$ cat src/rtl/vliw_pkg.sv
// Shared VLIW definitions: bundle geometry, the NOP used to pad
// partially filled bundles, and the state type of the boot loader.
package vliw_pkg;

  localparam int          BUNDLE_W = 128;
  localparam int          SLOTS    = 4;
  localparam int          SLOT_W   = 2;
  localparam logic [31:0] NOP_INST = 32'h0000_0013;

  typedef enum logic [1:0] {
    LOAD,
    FLUSH,
    DONE,
    ERROR
  } loader_state_t;

endpackage

$ cat src/rtl/bundle_loader.sv
// bundle_loader: boot-time program loader.
// Packs a stream of 32-bit instruction words into 128-bit bundles and writes
// each bundle to BASE_ADDR + 16*index. The core is held in reset until the
// last bundle has been written.
//
// Ports:
//   clk, rst          clock, synchronous active-high reset
//   s_valid/s_data/s_last/s_ready  word stream (transfer on s_valid && s_ready)
//   mem_wr_en/addr/data            registered one-cycle bundle write
//   core_rst          high until the image is fully loaded
//   done / error      sticky completion / overflow flags
//   bundle_count      bundles written so far
//
// BASE_ADDR must be 16-byte aligned; 1 <= MAX_BUNDLES < 65536.
module bundle_loader
  import vliw_pkg::*;
#(
  parameter logic [31:0] BASE_ADDR   = 32'h0000_0000,
  parameter int          MAX_BUNDLES = 1024
) (
  input  logic                clk,
  input  logic                rst,
  input  logic                s_valid,
  input  logic [31:0]         s_data,
  input  logic                s_last,
  output logic                s_ready,
  output logic                mem_wr_en,
  output logic [31:0]         mem_wr_addr,
  output logic [BUNDLE_W-1:0] mem_wr_data,
  output logic                core_rst,
  output logic                done,
  output logic                error,
  output logic [15:0]         bundle_count
);

  localparam logic [15:0] MAX_IDX = 16'(MAX_BUNDLES);

  loader_state_t       state_q, state_d;
  logic [SLOT_W-1:0]   slot_q, slot_d;
  logic [15:0]         index_q, index_d;
  logic [BUNDLE_W-1:0] asm_q, asm_d;
  logic                mem_wr_en_q, mem_wr_en_d;
  logic [31:0]         mem_wr_addr_q, mem_wr_addr_d;
  logic [BUNDLE_W-1:0] mem_wr_data_q, mem_wr_data_d;

  logic                full;
  logic [SLOTS-1:0]    below_slot;
  logic [BUNDLE_W-1:0] bundle_fill;

  // Image capacity is reached only on a bundle boundary, so the check
  // only needs to look at slot 0.
  assign full = (index_q == MAX_IDX) && (slot_q == '0);

  // Bundle as it would look if the current word completed it: earlier slots
  // from the assembly register, the incoming word in its slot, NOPs above.
  assign below_slot = (4'b0001 << slot_q) - 4'b0001;

  for (genvar gi = 0; gi < SLOTS; gi++) begin : g_slot
    assign bundle_fill[32*gi +: 32] = below_slot[gi]           ? asm_q[32*gi +: 32] :
                                      (slot_q == SLOT_W'(gi))  ? s_data             :
                                                                 NOP_INST;
  end

  always_comb begin
    state_d       = state_q;
    slot_d        = slot_q;
    index_d       = index_q;
    asm_d         = asm_q;
    mem_wr_en_d   = 1'b0;
    mem_wr_addr_d = mem_wr_addr_q;
    mem_wr_data_d = mem_wr_data_q;

    case (state_q)
      LOAD: begin
        if (s_valid) begin
          if (full) begin
            state_d = ERROR;
          end else begin
            asm_d = bundle_fill;
            if (slot_q == SLOT_W'(SLOTS - 1) || s_last) begin
              mem_wr_en_d   = 1'b1;
              mem_wr_addr_d = BASE_ADDR + {12'd0, index_q, 4'd0};
              mem_wr_data_d = bundle_fill;
              index_d       = index_q + 16'd1;
              slot_d        = '0;
            end else begin
              slot_d = slot_q + 1'b1;
            end
            if (s_last) begin
              state_d = FLUSH;
            end
          end
        end
      end
      // The final write is on the bus during this state.
      FLUSH:   state_d = DONE;
      DONE:    state_d = DONE;
      ERROR:   state_d = ERROR;
      default: state_d = LOAD;
    endcase
  end

  always_ff @(posedge clk) begin
    if (rst) begin
      state_q       <= LOAD;
      slot_q        <= '0;
      index_q       <= '0;
      asm_q         <= '0;
      mem_wr_en_q   <= 1'b0;
      mem_wr_addr_q <= BASE_ADDR;
      mem_wr_data_q <= '0;
    end else begin
      state_q       <= state_d;
      slot_q        <= slot_d;
      index_q       <= index_d;
      asm_q         <= asm_d;
      mem_wr_en_q   <= mem_wr_en_d;
      mem_wr_addr_q <= mem_wr_addr_d;
      mem_wr_data_q <= mem_wr_data_d;
    end
  end

  // s_ready is gated by rst so no word is taken in a reset cycle.
  assign s_ready      = !rst && (state_q == LOAD) && !full;
  assign mem_wr_en    = mem_wr_en_q;
  assign mem_wr_addr  = mem_wr_addr_q;
  assign mem_wr_data  = mem_wr_data_q;
  assign core_rst     = (state_q != DONE);
  assign done         = (state_q == DONE);
  assign error        = (state_q == ERROR);
  assign bundle_count = index_q;

endmodule

$ cat config.mk
export PLATFORM = ihp-sg13g2
export DESIGN_NAME = bundle_loader
export DESIGN_NICKNAME = d
export VERILOG_FILES = /design/src/rtl/vliw_pkg.sv /design/src/rtl/bundle_loader.sv
export SDC_FILE = /design/constraint.sdc
export NUM_CORES = 1
export LEC_CHECK = 0
export CAP_MARGIN = 20
export CORE_ASPECT_RATIO = 1.2
export CORE_UTILIZATION = 50
export CTS_CLUSTER_SIZE = 4
export DETAILED_ROUTE_END_ITERATION = 8
export DONT_BUFFER_PORTS = 1
export PLACE_DENSITY = 0.71
export SYNTH_ARGS = -nofsm -noshare
export SYNTH_HDL_FRONTEND = slang
export SYNTH_SLANG_ARGS = --single-unit
$ cat constraint.sdc
create_clock -name clk -period 1.27 [get_ports clk]
set_input_delay 0.254 -clock clk [delete_from_list [all_inputs] [get_ports clk]]
set_output_delay 0.254 -clock clk [all_outputs]
set_load 0.1 [all_outputs]
==> flow_results.xml, run 1 <==
<?xml version="1.0" encoding="UTF-8"?>
<metrics>
  <group name="power">
    <metric name="combinationalPowerShare" unit="%">6.8</metric>
    <metric name="total_power_draw" unit="mW">28.2</metric>
    <metric name="switching_power" unit="mW">4.86</metric>
    <metric name="sequentialPowerShare" unit="%">40.9</metric>
    <metric name="irDropWorstVdd" unit="V">0.0108</metric>
    <metric name="power.share.switching" unit="%">17.2</metric>
    <metric name="power.leakage" unit="nW">1100</metric>
    <metric name="power_report.internal_total" unit="mW">23.3</metric>
    <metric name="power-per-cell-area" unit="nW/µm²">833</metric>
    <metric name="clock_power_share" unit="%">52.3</metric>
  </group>
  <group name="finish">
    <metric name="stdcell_count" unit="">1858</metric>
    <metric name="final_cell_mix" unit="">261 x sg13g2_tiehi, 245 x sg13g2_dfrbpq_1, 186 x sg13g2_mux2_1</metric>
    <metric name="diodes" unit="">0</metric>
    <metric name="num-nets-final" unit="">1873</metric>
    <metric name="layout.cell_area.non_filler" unit="µm²">33800</metric>
    <metric name="layout_cell_share_with_drive_strength_beyond_1" unit="%">21.9</metric>
    <metric name="flow.area_growth_from_synthesis" unit="%">44.7</metric>
    <metric name="layout.cells.most_common" unit="">sg13g2_tiehi</metric>
    <metric name="core_occupancy_in_the_finished_layout" unit="%">73.3</metric>
  </group>
  <group name="synth">
    <metric name="synth_top_cells_by_area" unit="">sg13g2_dfrbpq_1 55%, sg13g2_mux2_1 14%, sg13g2_nor2b_1 4.7%</metric>
    <metric name="synth.yosys.seq_area_share" unit="%">54.7</metric>
    <metric name="post_synth_inst_count" unit="">1242</metric>
    <metric name="dominant_cell_type_by_area_after_synthesis" unit="">sg13g2_dfrbpq_1</metric>
    <metric name="mappedNetlistArea" unit="µm²">23400</metric>
    <metric name="synth_comb_area_leader" unit="">simple AND/OR/NAND/NOR gates</metric>
    <metric name="synthesis.yosys.warnings" unit="">1</metric>
    <metric name="ys_ff_latch" unit="">261</metric>
    <metric name="synth_area_per_cell" unit="µm²">18.8</metric>
    <metric name="synth-simple-area-share" unit="%">14.9</metric>
    <metric name="synth_cell_types" unit="">33</metric>
    <metric name="compound_gate_fraction_of_synth_area" unit="%">8.60</metric>
    <metric name="yosys-mux-area-fraction" unit="%">14.4</metric>
    <metric name="parity_gate_share_of_the_synthesized_area_counting_xor_and_xnor_cells" unit="%">0.932</metric>
    <metric name="synthFlopType" unit="">sg13g2_dfrbpq_1</metric>
    <metric name="portion_of_synthesized_cell_area_occupied_by_the_leading_cell_type" unit="%">54.7</metric>
  </group>
  <group name="drt">
    <metric name="detailroute.wirelength.metal4" unit="µm">1390</metric>
    <metric name="drt-metal2-wl" unit="µm">29600</metric>
    <metric name="metal3RoutedLength" unit="µm">24400</metric>
    <metric name="finalWirelength" unit="µm">55300</metric>
    <metric name="route.detailed.wl_per_inst" unit="µm">29.8</metric>
    <metric name="drt_iter0_markers" unit="">657</metric>
    <metric name="post_dr_vias_cell" unit="">5.63</metric>
    <metric name="detailedRoute.firstPassIterationCount" unit="">4</metric>
    <metric name="remaining_drc_errors" unit="">0</metric>
    <metric name="route.antenna.remaining_nets" unit="">0</metric>
    <metric name="vias" unit="">10500</metric>
  </group>
  <group name="sta">
    <metric name="hold_violations" unit="">28</metric>
    <metric name="layout_min_cycle_time" unit="ns">1.59</metric>
    <metric name="rsz0062_at_grt" unit="">yes</metric>
    <metric name="finClkSkew" unit="ns">0.00933</metric>
    <metric name="finalCritPeriodShare" unit="%">125</metric>
    <metric name="drv_fanout" unit="">1</metric>
    <metric name="timing.max_slew.rel_slack" unit="%">81.2</metric>
    <metric name="worstMarginPinSlew" unit="ns">0.471</metric>
    <metric name="timing.final.max_slew_violations" unit="">0</metric>
    <metric name="fin_ws" unit="ns">-0.316</metric>
    <metric name="achievable-frequency" unit="GHz">0.631</metric>
    <metric name="hold_slack" unit="ns">-0.0102</metric>
    <metric name="setup-violations-final" unit="">249</metric>
  </group>
  <group name="critical_path">
    <metric name="setup.worst_path.end_class" unit="">primary output</metric>
    <metric name="setup.worst_path.start_class" unit="">register</metric>
    <metric name="critPathArrivalTime" unit="ns">1.33</metric>
    <metric name="worstPathRequired" unit="ns">1.02</metric>
    <metric name="regToRegSetupSlack" unit="ns">-0.27</metric>
    <metric name="critical_path.max_fanout" unit="">2</metric>
    <metric name="worst-setup-path-type" unit="">register to primary output</metric>
  </group>
  <group name="global_routing">
    <metric name="first_global_vias" unit="">10500</metric>
    <metric name="grt_start_max_net_pins" unit="">264</metric>
    <metric name="grt-ovfl-total" unit="">0</metric>
    <metric name="antenna_found_initial" unit="">0</metric>
    <metric name="grt_pass1_wl" unit="µm">79300</metric>
    <metric name="globalRouteTotalUtil" unit="%">11.0</metric>
  </group>
  <group name="floorplanning">
    <metric name="floorplan.io_pins" unit="">217</metric>
    <metric name="tapcell.inserted" unit="">0</metric>
    <metric name="die_span_in_y" unit="µm">272</metric>
    <metric name="initial_core_utilization" unit="%">50.7</metric>
    <metric name="floorplan_die_width" unit="µm">232</metric>
    <metric name="rows" unit="">62</metric>
    <metric name="core_area" unit="µm²">46100</metric>
    <metric name="die_area" unit="µm²">63200</metric>
  </group>
  <group name="place">
    <metric name="post-dp-hpwl" unit="µm">35900</metric>
    <metric name="routabilityCongestion" unit="">0.508</metric>
    <metric name="placed_cell_area" unit="µm²">27300</metric>
    <metric name="placement.io_buffers" unit="">0</metric>
    <metric name="pre_cts_ws" unit="ns">-0.234</metric>
    <metric name="placed_cells" unit="">1680</metric>
  </group>
  <group name="clock_tree">
    <metric name="bufs_on_longest_clock_path" unit="">3</metric>
    <metric name="worstSkewPairLatency" unit="ns">0.40</metric>
    <metric name="numCtsBuffers" unit="">83</metric>
    <metric name="cts_tree" unit="">done</metric>
    <metric name="clock_sink_count" unit="">261</metric>
    <metric name="clk_root_buffer_cell" unit="">sg13g2_buf_8</metric>
    <metric name="clk_pin_slew_worst_paths" unit="ns">0.02</metric>
    <metric name="clock_tree.htree_level_count" unit="">4</metric>
  </group>
  <group name="worst_hold_path">
    <metric name="hold_path_class" unit="">input pin to register</metric>
  </group>
  <group name="status">
    <metric name="failed_checks" unit="">hold timing, fanout limit, setup timing</metric>
    <metric name="outcome" unit="">complete, but fails checks</metric>
  </group>
  <group name="job">
    <metric name="max_cap_viol_count" unit="">0</metric>
  </group>
</metrics>
metal layers:
layer,track usage (%),vias up,part of all wire (%)
Metal1,-,5373,-
Metal4,0.112,0,2.5
Metal2,27.5,4829,53
Metal3,17.6,253,44
Metal5,0,-,0
cells in the mapped netlist (all sizes together), types with 6 or more instances:
master and count:
dfrbpq 261, a21oi 90, nor4 7, nor2b 120, and3 32, nor2 53
nand3 56, inv 45, a22oi 29, xor2 14, a221oi 9, mux2 186
nand2 104, buf 128, o21ai 81, nor3 6
final cells by class:
| cell class | instances | area [µm²] |
|---|---|---|
| fill | 1891 | 12300 |
| clock inverter | 2 | 12.7 |
| inverter | 45 | 256 |
| timing repair buffer | 363 | 5030 |
| clock buffer | 104 | 4430 |
| multi-input combinational | 806 | 9260 |
| tie | 277 | 2010 |
| sequential | 261 | 12800 |
registers in the layout, summed over array words and instances, names as in the netlist:
signal and cells:
mem_wr_en 1, state_q 2, slot_q 2, mem_wr_addr 16
mem_wr_data 128, bundle_count 16, asm_q 96
timing repair:
item,4_1_cts,5_1_grt
endpoints found under the hold margin,63,2
endpoints found under the setup margin,242,277
hold buffers,35,2
setup buffers,49,30
gates resized for setup,19,126
pin swaps,4,56
stage by stage:
step                hold WS, ns  TNS, ns
floorplan                 0.277   -25.00
global placement          0.285   -27.02
detailed placement        0.285   -34.15
CTS                     0.00389   -46.13
global route             0.0111   -60.42
finish                  -0.0102   -41.94
power groups by stage:
stage	Sequential [mW]	Clock (mW)	Combinational (mW)
global route	11.5	15.2	2.02
floorplan	11.8	0	1.04
detailed placement	11.6	0	1.53
CTS	11.5	14.8	1.67
finish	11.5	14.7	1.91
global placement	11.6	0	1.51
logic make-up after synthesis:
group | Yosys count
xor gates and xnor gates | 15
AOI/OAI and AO/OA | 210
muxes | 186
buffers and inverters | 173
DFF | 261
and+or+nand+nor | 395
other | 2
worst max-delay path: stages (launching register included):
cell             delay [ns]
sg13g2_dfrbpq_2        0.18
sg13g2_or4_1           0.21
sg13g2_nor4_2          0.12
sg13g2_and3_2          0.19
sg13g2_buf_8           0.08
sg13g2_nor3_2          0.04
sg13g2_buf_8           0.11
path summary, 6_finish.rpt:
check | startpoint | endpoint | cells after the start
worst max-delay path | bundle_count[6] | s_ready | 6
worst min-delay path | rst | asm_q[13] | 1
worst max register to register | bundle_count[6] | mem_wr_data[119] | 9
worst min register to register | asm_q[14] | asm_q[14] | 2
(Power assumes the default switching activity.)
==> run 2: changes to the inputs <==
- ABC_AREA: default -> 1
- PLACE_DENSITY: 0.71 -> 0.72
==> run 2 against run 1 <==
- the run ends with fanout limit, setup timing unresolved
- die area is 9.4% lower
- global-route usage is 1.3 points higher
- design area is 2.5% lower
- register-to-register slack hardly changed
- sequential share of layout area is 0.99 points higher
- sequential cell count stayed put
- maximum frequency is 3.3% higher
- synthesized cell count is 1.9% lower
- first-iteration DRC count is 42% higher
- clock skew is 0.014 ns higher
- power is 4.4% higher
- largest cell class unchanged
==> flow_results.xml, run 2 <==
<?xml version="1.0" encoding="UTF-8"?>
<metrics>
  <group name="finish">
    <metric name="fillerInstances" unit="">1298</metric>
    <metric name="layout.cell_area.non_filler" unit="µm²">33000</metric>
    <metric name="diodes" unit="">0</metric>
    <metric name="layout.cells.most_common" unit="">sg13g2_o21ai_1</metric>
    <metric name="num-nets-final" unit="">1855</metric>
    <metric name="multi_input_comb_area" unit="µm²">6760</metric>
    <metric name="flow.area_growth_from_synthesis" unit="%">58.3</metric>
    <metric name="final_cell_mix" unit="">270 x sg13g2_o21ai_1, 261 x sg13g2_tiehi, 244 x sg13g2_dfrbpq_1</metric>
    <metric name="flip_flop_count_of_the_largest_register_all_copies_and_words_added" unit="">128</metric>
    <metric name="stdcell_count" unit="">1844</metric>
    <metric name="layout_cell_share_with_drive_strength_beyond_1" unit="%">26.5</metric>
    <metric name="seqCellArea" unit="µm²">12800</metric>
  </group>
  <group name="place">
    <metric name="placement.io_buffers" unit="">0</metric>
    <metric name="placed_cell_area" unit="µm²">24900</metric>
    <metric name="post-dp-hpwl" unit="µm">36800</metric>
    <metric name="placed_cells" unit="">1650</metric>
    <metric name="routabilityCongestion" unit="">0.541</metric>
  </group>
  <group name="status">
    <metric name="failed_checks" unit="">fanout limit, setup timing</metric>
    <metric name="outcome" unit="">complete, but fails checks</metric>
  </group>
  <group name="synth">
    <metric name="synth_cell_types" unit="">25</metric>
    <metric name="synth_area_per_cell" unit="µm²">17.1</metric>
    <metric name="dominant_cell_type_by_area_after_synthesis" unit="">sg13g2_dfrbpq_1</metric>
    <metric name="synth.yosys.seq_area_share" unit="%">61.4</metric>
    <metric name="most_frequent_cell_after_synthesis" unit="">sg13g2_o21ai_1</metric>
    <metric name="portion_of_synthesized_cell_area_occupied_by_the_leading_cell_type" unit="%">61.4</metric>
    <metric name="synth_top_cells_by_area" unit="">sg13g2_dfrbpq_1 61%, sg13g2_o21ai_1 12%, sg13g2_nand2_1 7.0%</metric>
    <metric name="post_synth_inst_count" unit="">1218</metric>
    <metric name="ys_ff_latch" unit="">261</metric>
    <metric name="synth_commonest_cells" unit="">270 x sg13g2_o21ai_1, 261 x sg13g2_dfrbpq_1, 200 x sg13g2_nand2_1</metric>
    <metric name="mappedNetlistArea" unit="µm²">20800</metric>
    <metric name="synthFlopType" unit="">sg13g2_dfrbpq_1</metric>
    <metric name="synthesis.yosys.warnings" unit="">1</metric>
  </group>
  <group name="worst_hold_path">
    <metric name="min_delay_path_depth" unit="">2</metric>
    <metric name="hold_path_startpoint" unit="">s_data[10]</metric>
    <metric name="hold_path_class" unit="">input pin to register</metric>
  </group>
  <group name="power">
    <metric name="total_power_draw" unit="mW">29.4</metric>
    <metric name="switching_power" unit="mW">5.51</metric>
    <metric name="power.leakage" unit="nW">877</metric>
    <metric name="power.share.switching" unit="%">18.7</metric>
    <metric name="clock_power_share" unit="%">50.5</metric>
    <metric name="power_report.internal_total" unit="mW">23.9</metric>
    <metric name="combinationalPowerShare" unit="%">8.9</metric>
    <metric name="irDropWorstVdd" unit="V">0.0200</metric>
    <metric name="sequentialPowerShare" unit="%">40.7</metric>
    <metric name="power-per-cell-area" unit="nW/µm²">892</metric>
  </group>
  <group name="drt">
    <metric name="route.detailed.wl_per_inst" unit="µm">31.2</metric>
    <metric name="vias" unit="">11000</metric>
    <metric name="route.antenna.remaining_nets" unit="">0</metric>
    <metric name="remaining_drc_errors" unit="">0</metric>
    <metric name="drt_iter0_markers" unit="">931</metric>
    <metric name="finalWirelength" unit="µm">57600</metric>
    <metric name="detailedRoute.firstPassIterationCount" unit="">5</metric>
    <metric name="post_dr_vias_cell" unit="">5.94</metric>
    <metric name="drt-metal2-wl" unit="µm">31100</metric>
    <metric name="detailroute.wirelength.metal4" unit="µm">4460</metric>
    <metric name="metal3RoutedLength" unit="µm">22000</metric>
  </group>
  <group name="critical_path">
    <metric name="worst-setup-path-type" unit="">register to register</metric>
    <metric name="setup.worst_path.end_class" unit="">register</metric>
    <metric name="critPathArrivalTime" unit="ns">1.78</metric>
    <metric name="worstPathRequired" unit="ns">1.51</metric>
    <metric name="crit_path_start" unit="">slot_q[1]</metric>
    <metric name="setup.worst_path.start_class" unit="">register</metric>
    <metric name="worst-r2r-cell-count" unit="">14</metric>
    <metric name="reg2reg_from" unit="">slot_q[1]</metric>
    <metric name="critical_path.max_fanout" unit="">7</metric>
  </group>
  <group name="sta">
    <metric name="hold_slack" unit="ns">0.0541</metric>
    <metric name="timing.max_slew.rel_slack" unit="%">80.0</metric>
    <metric name="hold_violations" unit="">0</metric>
    <metric name="achievable-frequency" unit="GHz">0.652</metric>
    <metric name="layout_min_cycle_time" unit="ns">1.53</metric>
    <metric name="setup-violations-final" unit="">254</metric>
    <metric name="rsz0062_at_grt" unit="">yes</metric>
    <metric name="drv_fanout" unit="">1</metric>
    <metric name="timing.final.max_slew_violations" unit="">0</metric>
    <metric name="worstMarginPinSlew" unit="ns">0.502</metric>
    <metric name="finalCritPeriodShare" unit="%">121</metric>
    <metric name="finClkSkew" unit="ns">0.0231</metric>
    <metric name="fin_ws" unit="ns">-0.265</metric>
  </group>
  <group name="floorplanning">
    <metric name="rows" unit="">58</metric>
    <metric name="die_area" unit="µm²">57200</metric>
    <metric name="die_span_in_y" unit="µm">259</metric>
    <metric name="floorplan_die_width" unit="µm">221</metric>
    <metric name="initial_core_utilization" unit="%">51.1</metric>
    <metric name="tapcell.inserted" unit="">0</metric>
    <metric name="floorplan.io_pins" unit="">217</metric>
    <metric name="core_area" unit="µm²">40700</metric>
  </group>
  <group name="global_routing">
    <metric name="antenna_found_initial" unit="">1</metric>
    <metric name="grt_start_max_net_pins" unit="">17</metric>
    <metric name="grt-ovfl-total" unit="">0</metric>
    <metric name="grt_pass1_wl" unit="µm">79300</metric>
    <metric name="globalRouteTotalUtil" unit="%">12.3</metric>
    <metric name="first_global_vias" unit="">10300</metric>
  </group>
  <group name="clock_tree">
    <metric name="clk_pin_slew_worst_paths" unit="ns">0.02</metric>
    <metric name="worstSkewPairLatency" unit="ns">0.41</metric>
    <metric name="clk_root_buffer_cell" unit="">sg13g2_buf_8</metric>
    <metric name="clock_sink_count" unit="">261</metric>
    <metric name="numCtsBuffers" unit="">83</metric>
    <metric name="bufs_on_longest_clock_path" unit="">3</metric>
    <metric name="clock_tree.htree_level_count" unit="">4</metric>
    <metric name="cts_tree" unit="">done</metric>
  </group>
  <group name="job">
    <metric name="max_cap_viol_count" unit="">0</metric>
  </group>
</metrics>
-- run 2: cell count changes in the layout (fill, tap and decap cells not counted), sizes merged, moves of 14 or more --
cell | previous run | this run
nor2b | 120 | 3
xor2 | 14 | 0
nand3 | 56 | 2
mux2 | 186 | 0
inv | 47 | 146
a22oi | 29 | 65
nand2 | 104 | 201
o21ai | 81 | 270
nor2 | 53 | 37
a21oi | 90 | 107
and3 | 32 | 0
-- run 2: path summary, 6_finish.rpt --
kind                endpoint  slack [ns]
max reg2reg  mem_wr_data[44]       -0.26
min reg2reg  mem_wr_data[67]        0.29
max          mem_wr_data[44]       -0.26
min          mem_wr_data[42]        0.05
-- run 2: logic make-up (layout without fill, tap and decap cells) --
kind of cell    after synthesis  after routing  synth area share (%)
flops                       261            261                  61.4
simple gates                264            264                  9.64
buf+inv                     246            597                  8.88
other cells                   2            277                0.0697
compound gates              445            445                  20.0
-- run 2: final cells by class --
cell class / count / area share (%)
flip-flops and latches: 261 / 38.9
inverters: 144 / 2.63
clock inverters: 2 / 0.0385
tie cells: 277 / 6.10
repair buffers: 343 / 18.3
clock buffers: 108 / 13.5
multi-input cells: 709 / 20.5
-- run 2: power groups by stage --
| stage | Clock [mW] | Sequential (mW) | Combinational [mW] |
|---|---|---|---|
| floorplan | 0 | 12.3 | 0.924 |
| global placement | 0 | 12.0 | 1.72 |
| detailed placement | 0 | 12.0 | 1.76 |
| CTS | 14.8 | 11.9 | 2.12 |
| global route | 15.3 | 12.0 | 2.76 |
| finish | 14.8 | 12.0 | 2.61 |
-- run 2: critical path, stage by stage, from the launching register on --
cell and delay, ns:
sg13g2_dfrbpq_2 0.19, sg13g2_nor2_2 0.09, sg13g2_nand2_1 0.07, sg13g2_nor2b_1 0.07, sg13g2_nand3_1 0.13, sg13g2_buf_1 0.11
sg13g2_nand4_1 0.06, sg13g2_buf_2 0.10, sg13g2_inv_4 0.03, sg13g2_nor2_2 0.07, sg13g2_buf_8 0.13, sg13g2_buf_16 0.10
sg13g2_buf_16 0.07, sg13g2_nand2_2 0.06, sg13g2_o21ai_1 0.10
-- run 2: per-layer routing --
layer	global-route usage (%)	vias up	part of all wire (%)
Metal3	17.4	549	38
Metal2	32.7	5167	54
Metal5	0	-	0.064
Metal1	-	5236	-
Metal4	0.684	9	7.7
-- run 2: metrics by stage --
stage | setup TNS (ns) | setup WS, ns | utilization [%]
6_report | -35.26 | -0.265 | 80.9
5_1_grt | -50.67 | -0.367 | 80.9
4_1_cts | -15.07 | -0.172 | 77.1
3_5_place_dp | -12.76 | -0.163 | 61.3
3_3_place_gp | -8.29 | -0.132 | 61.3
2_1_floorplan | -13.53 | -0.104 | -
-- run 2: timing repair --
action / in CTS / in global routing
pin swaps: 18 / 37
hold endpoints to repair: 40 / 0
endpoints found under the setup margin: 247 / 252
gates resized for setup: 182 / 137
hold buffers: 30 / 0
setup buffers: 21 / 39
==> run 3: changes to the inputs <==
- BUFFER_PORTS_ARGS: default -> -buffer_cell sg13g2_buf_2
- DONT_BUFFER_PORTS: 1 -> default
- PLACE_DENSITY: 0.72 -> 0.78
==> run 3 against run 2 <==
- the run still ends with fanout limit, setup timing unresolved
- setup slack worse by 0.13 ns
- clock-buffer cell count is 5 lower
- critical path type unchanged
- first-iteration DRC count is 110% higher
==> flow_results.xml, run 3 (synthesis results as in run 2) <==
<?xml version="1.0" encoding="UTF-8"?>
<metrics>
  <group name="status">
    <metric name="outcome" unit="">complete, but fails checks</metric>
    <metric name="failed_checks" unit="">fanout limit, setup timing</metric>
  </group>
  <group name="critical_path">
    <metric name="crit_path_max_incr_delay" unit="ns">0.20</metric>
    <metric name="reg2reg_from" unit="">slot_q[0]</metric>
    <metric name="critical_path.max_fanout" unit="">8</metric>
    <metric name="worst-r2r-cell-count" unit="">15</metric>
    <metric name="terminus_of_the_critical_flop_to_flop_path" unit="">asm_q[65]</metric>
    <metric name="critical-path-slowest-cell" unit="">sg13g2_dfrbpq_2</metric>
    <metric name="setup.worst_path.end_class" unit="">register</metric>
    <metric name="critical_path_cell_by_cell" unit="">nor2_2 -&gt; nand2_2 -&gt; nor2b_2 -&gt; nand3_1 -&gt; buf_1 -&gt; nand2_2 -&gt; buf_1 -&gt; inv_2 -&gt; nand2_2 -&gt; buf_8 -&gt; buf_8 -&gt; buf_16 -&gt; buf_8 -&gt; o21ai_1 -&gt; a21oi_1</metric>
    <metric name="critPathArrivalTime" unit="ns">1.92</metric>
    <metric name="setup.worst_path.start_class" unit="">register</metric>
    <metric name="worstPathRequired" unit="ns">1.53</metric>
    <metric name="regToRegSetupSlack" unit="ns">-0.40</metric>
    <metric name="cp_top_family" unit="">buffers and inverters</metric>
    <metric name="worst-setup-path-type" unit="">register to register</metric>
    <metric name="crit_buf_inv" unit="">7</metric>
  </group>
  <group name="sta">
    <metric name="hold_violations" unit="">0</metric>
    <metric name="setup_tns" unit="ns">-63.66</metric>
    <metric name="setup-violations-final" unit="">264</metric>
    <metric name="drv_fanout" unit="">1</metric>
    <metric name="timing.max_slew.rel_slack" unit="%">87.4</metric>
    <metric name="layout_min_cycle_time" unit="ns">1.67</metric>
    <metric name="achievable-frequency" unit="GHz">0.600</metric>
    <metric name="timing.final.max_slew_violations" unit="">0</metric>
    <metric name="finClkSkew" unit="ns">0.0130</metric>
    <metric name="hold_slack" unit="ns">0.0830</metric>
    <metric name="fin_ws" unit="ns">-0.396</metric>
    <metric name="worstMarginPinSlew" unit="ns">0.315</metric>
    <metric name="finalCritPeriodShare" unit="%">131</metric>
    <metric name="rsz0062_at_grt" unit="">yes</metric>
  </group>
  <group name="global_routing">
    <metric name="globalRouteTotalUtil" unit="%">16.1</metric>
    <metric name="grt-ovfl-total" unit="">0</metric>
    <metric name="antenna_found_initial" unit="">0</metric>
    <metric name="grt_pass1_wl" unit="µm">102000</metric>
    <metric name="first_global_vias" unit="">12200</metric>
    <metric name="grt_start_max_net_pins" unit="">17</metric>
  </group>
  <group name="floorplanning">
    <metric name="tapcell.inserted" unit="">0</metric>
    <metric name="die_span_in_y" unit="µm">259</metric>
    <metric name="die_area" unit="µm²">57200</metric>
    <metric name="floorplan_die_width" unit="µm">221</metric>
    <metric name="floorplan.io_pins" unit="">217</metric>
    <metric name="core_area" unit="µm²">40700</metric>
    <metric name="rows" unit="">58</metric>
    <metric name="initial_core_utilization" unit="%">51.1</metric>
  </group>
  <group name="finish">
    <metric name="flip_flop_count_of_the_largest_register_all_copies_and_words_added" unit="">128</metric>
    <metric name="num-nets-final" unit="">2033</metric>
    <metric name="multi_input_comb_area" unit="µm²">6940</metric>
    <metric name="layout_cell_share_with_drive_strength_beyond_1" unit="%">35.1</metric>
    <metric name="layout.cells.most_common" unit="">sg13g2_o21ai_1</metric>
    <metric name="seqCellArea" unit="µm²">12800</metric>
    <metric name="flow.area_growth_from_synthesis" unit="%">71.1</metric>
    <metric name="diodes" unit="">0</metric>
    <metric name="fillerInstances" unit="">947</metric>
    <metric name="final_cell_mix" unit="">270 x sg13g2_o21ai_1, 261 x sg13g2_tiehi, 243 x sg13g2_dfrbpq_1</metric>
  </group>
  <group name="worst_hold_path">
    <metric name="hold_path_startpoint" unit="">s_data[11]</metric>
    <metric name="min_delay_path_depth" unit="">3</metric>
    <metric name="holdPathEnd" unit="">mem_wr_data[107]</metric>
    <metric name="hold_path_class" unit="">input pin to register</metric>
  </group>
  <group name="drt">
    <metric name="vias" unit="">14000</metric>
    <metric name="detailedRoute.firstPassIterationCount" unit="">5</metric>
    <metric name="route.antenna.remaining_nets" unit="">0</metric>
    <metric name="metal3RoutedLength" unit="µm">30300</metric>
    <metric name="finalWirelength" unit="µm">86400</metric>
    <metric name="drt-metal2-wl" unit="µm">40400</metric>
    <metric name="drt_iter0_markers" unit="">1924</metric>
    <metric name="post_dr_vias_cell" unit="">6.96</metric>
    <metric name="remaining_drc_errors" unit="">0</metric>
    <metric name="route.detailed.wl_per_inst" unit="µm">42.8</metric>
    <metric name="detailroute.wirelength.metal4" unit="µm">15600</metric>
  </group>
  <group name="clock_tree">
    <metric name="cts_hold_repair.buffers" unit="">0</metric>
    <metric name="worstSkewPairLatency" unit="ns">0.41</metric>
    <metric name="bufs_on_longest_clock_path" unit="">3</metric>
    <metric name="numCtsBuffers" unit="">83</metric>
    <metric name="clk_root_buffer_cell" unit="">sg13g2_buf_8</metric>
    <metric name="clock_tree.htree_level_count" unit="">4</metric>
    <metric name="clk_pin_slew_worst_paths" unit="ns">0.03</metric>
    <metric name="clock_sink_count" unit="">261</metric>
    <metric name="cts_tree" unit="">done</metric>
  </group>
  <group name="power">
    <metric name="combinationalPowerShare" unit="%">11.2</metric>
    <metric name="clock_power_share" unit="%">50.0</metric>
    <metric name="power.leakage" unit="nW">811</metric>
    <metric name="power_report.internal_total" unit="mW">24.1</metric>
    <metric name="power-per-cell-area" unit="nW/µm²">860</metric>
    <metric name="sequentialPowerShare" unit="%">38.7</metric>
    <metric name="power.share.switching" unit="%">21.3</metric>
    <metric name="switching_power" unit="mW">6.51</metric>
    <metric name="irDropWorstVdd" unit="V">0.0181</metric>
  </group>
  <group name="job">
    <metric name="max_cap_viol_count" unit="">0</metric>
  </group>
  <group name="place">
    <metric name="placement.io_buffers" unit="">200</metric>
    <metric name="routabilityCongestion" unit="">0.514</metric>
    <metric name="post-dp-hpwl" unit="µm">38900</metric>
  </group>
</metrics>
run 3: cell types whose count changed in the layout (fill, tap and decap cells not counted), moves of 4 or more:
cell,change
sg13g2_a21oi_1,-13
sg13g2_buf_1,+33
sg13g2_buf_2,+130
sg13g2_buf_8,+15
sg13g2_nand2_1,-37
sg13g2_a21oi_2,+13
sg13g2_buf_16,+26
sg13g2_dlygate4sd3_1,-30
sg13g2_nor3_2,-4
sg13g2_nand2_2,+37
sg13g2_nor3_1,+4
run 3: final cells by class:
cell class / instances / area share [%]
multi-input combinational: 709 / 19.5
timing repair buffer: 521 / 23.9
clock buffer: 103 / 12.4
clock inverter: 2 / 0.0356
tie: 277 / 5.64
sequential: 261 / 36.0
inverter: 144 / 2.54
run 3: tightest hold or removal path, cell delays in order:
cell and delay [ns]:
sg13g2_buf_2 0.10, sg13g2_nand2_2 0.05, sg13g2_o21ai_1 0.04
run 3: routing by layer:
layer   up-vias  track usage (%)  part of all wire, %
Metal1     5586                -                    -
Metal3     1617             20.5                   35
Metal2     6790             43.5                   47
Metal4       41             3.16                   18
Metal5        -                0                 0.19
run 3: metrics by stage:
stage / worst slack (ns) / power [mW] / util [%] / instance area (µm²) / instances
2_1_floorplan: -0.104 / 13.2 / - / 23000 / 1493
3_3_place_gp: -0.0444 / 13.8 / 64.3 / 26200 / 1805
3_5_place_dp: -0.209 / 13.9 / 64.4 / 26200 / 1808
4_1_cts: -0.253 / 29.2 / 81.8 / 33300 / 1966
5_1_grt: -0.449 / 31.0 / 87.5 / 35600 / 2017
6_report: -0.396 / 30.6 / 87.5 / 35600 / 2017
run 3: worst max-delay path by stage:
stage	end	cells past startpoint	start	slack (ns)
CTS	s_ready	9	bundle_count[4]	-0.25
floorplan	mem_wr_data[94]	13	bundle_count[10]	-0.10
global route	asm_q[43]	15	bundle_count[15]	-0.45
finish	asm_q[65]	15	slot_q[0]	-0.40
global placement	asm_q[3]	9	slot_q[1]	-0.04
detailed placement	mem_wr_data[64]	12	slot_q[1]	-0.21
run 3: repair_timing:
action                     CTS  global route
setup endpoints to repair  253           269
setup buffers               56            67
pin swaps                   45            69
gates resized for setup    275           211
run 3: power by group through the flow:
| stage | Combinational (mW) | Clock (mW) | Sequential, mW |
|---|---|---|---|
| after floorplan | 0.924 | 0 | 12.3 |
| after global placement | 1.97 | 0 | 11.9 |
| after detailed placement | 2.02 | 0 | 11.9 |
| after CTS | 2.63 | 14.8 | 11.8 |
| after global routing | 3.54 | 15.6 | 11.9 |
| final | 3.44 | 15.3 | 11.9 |
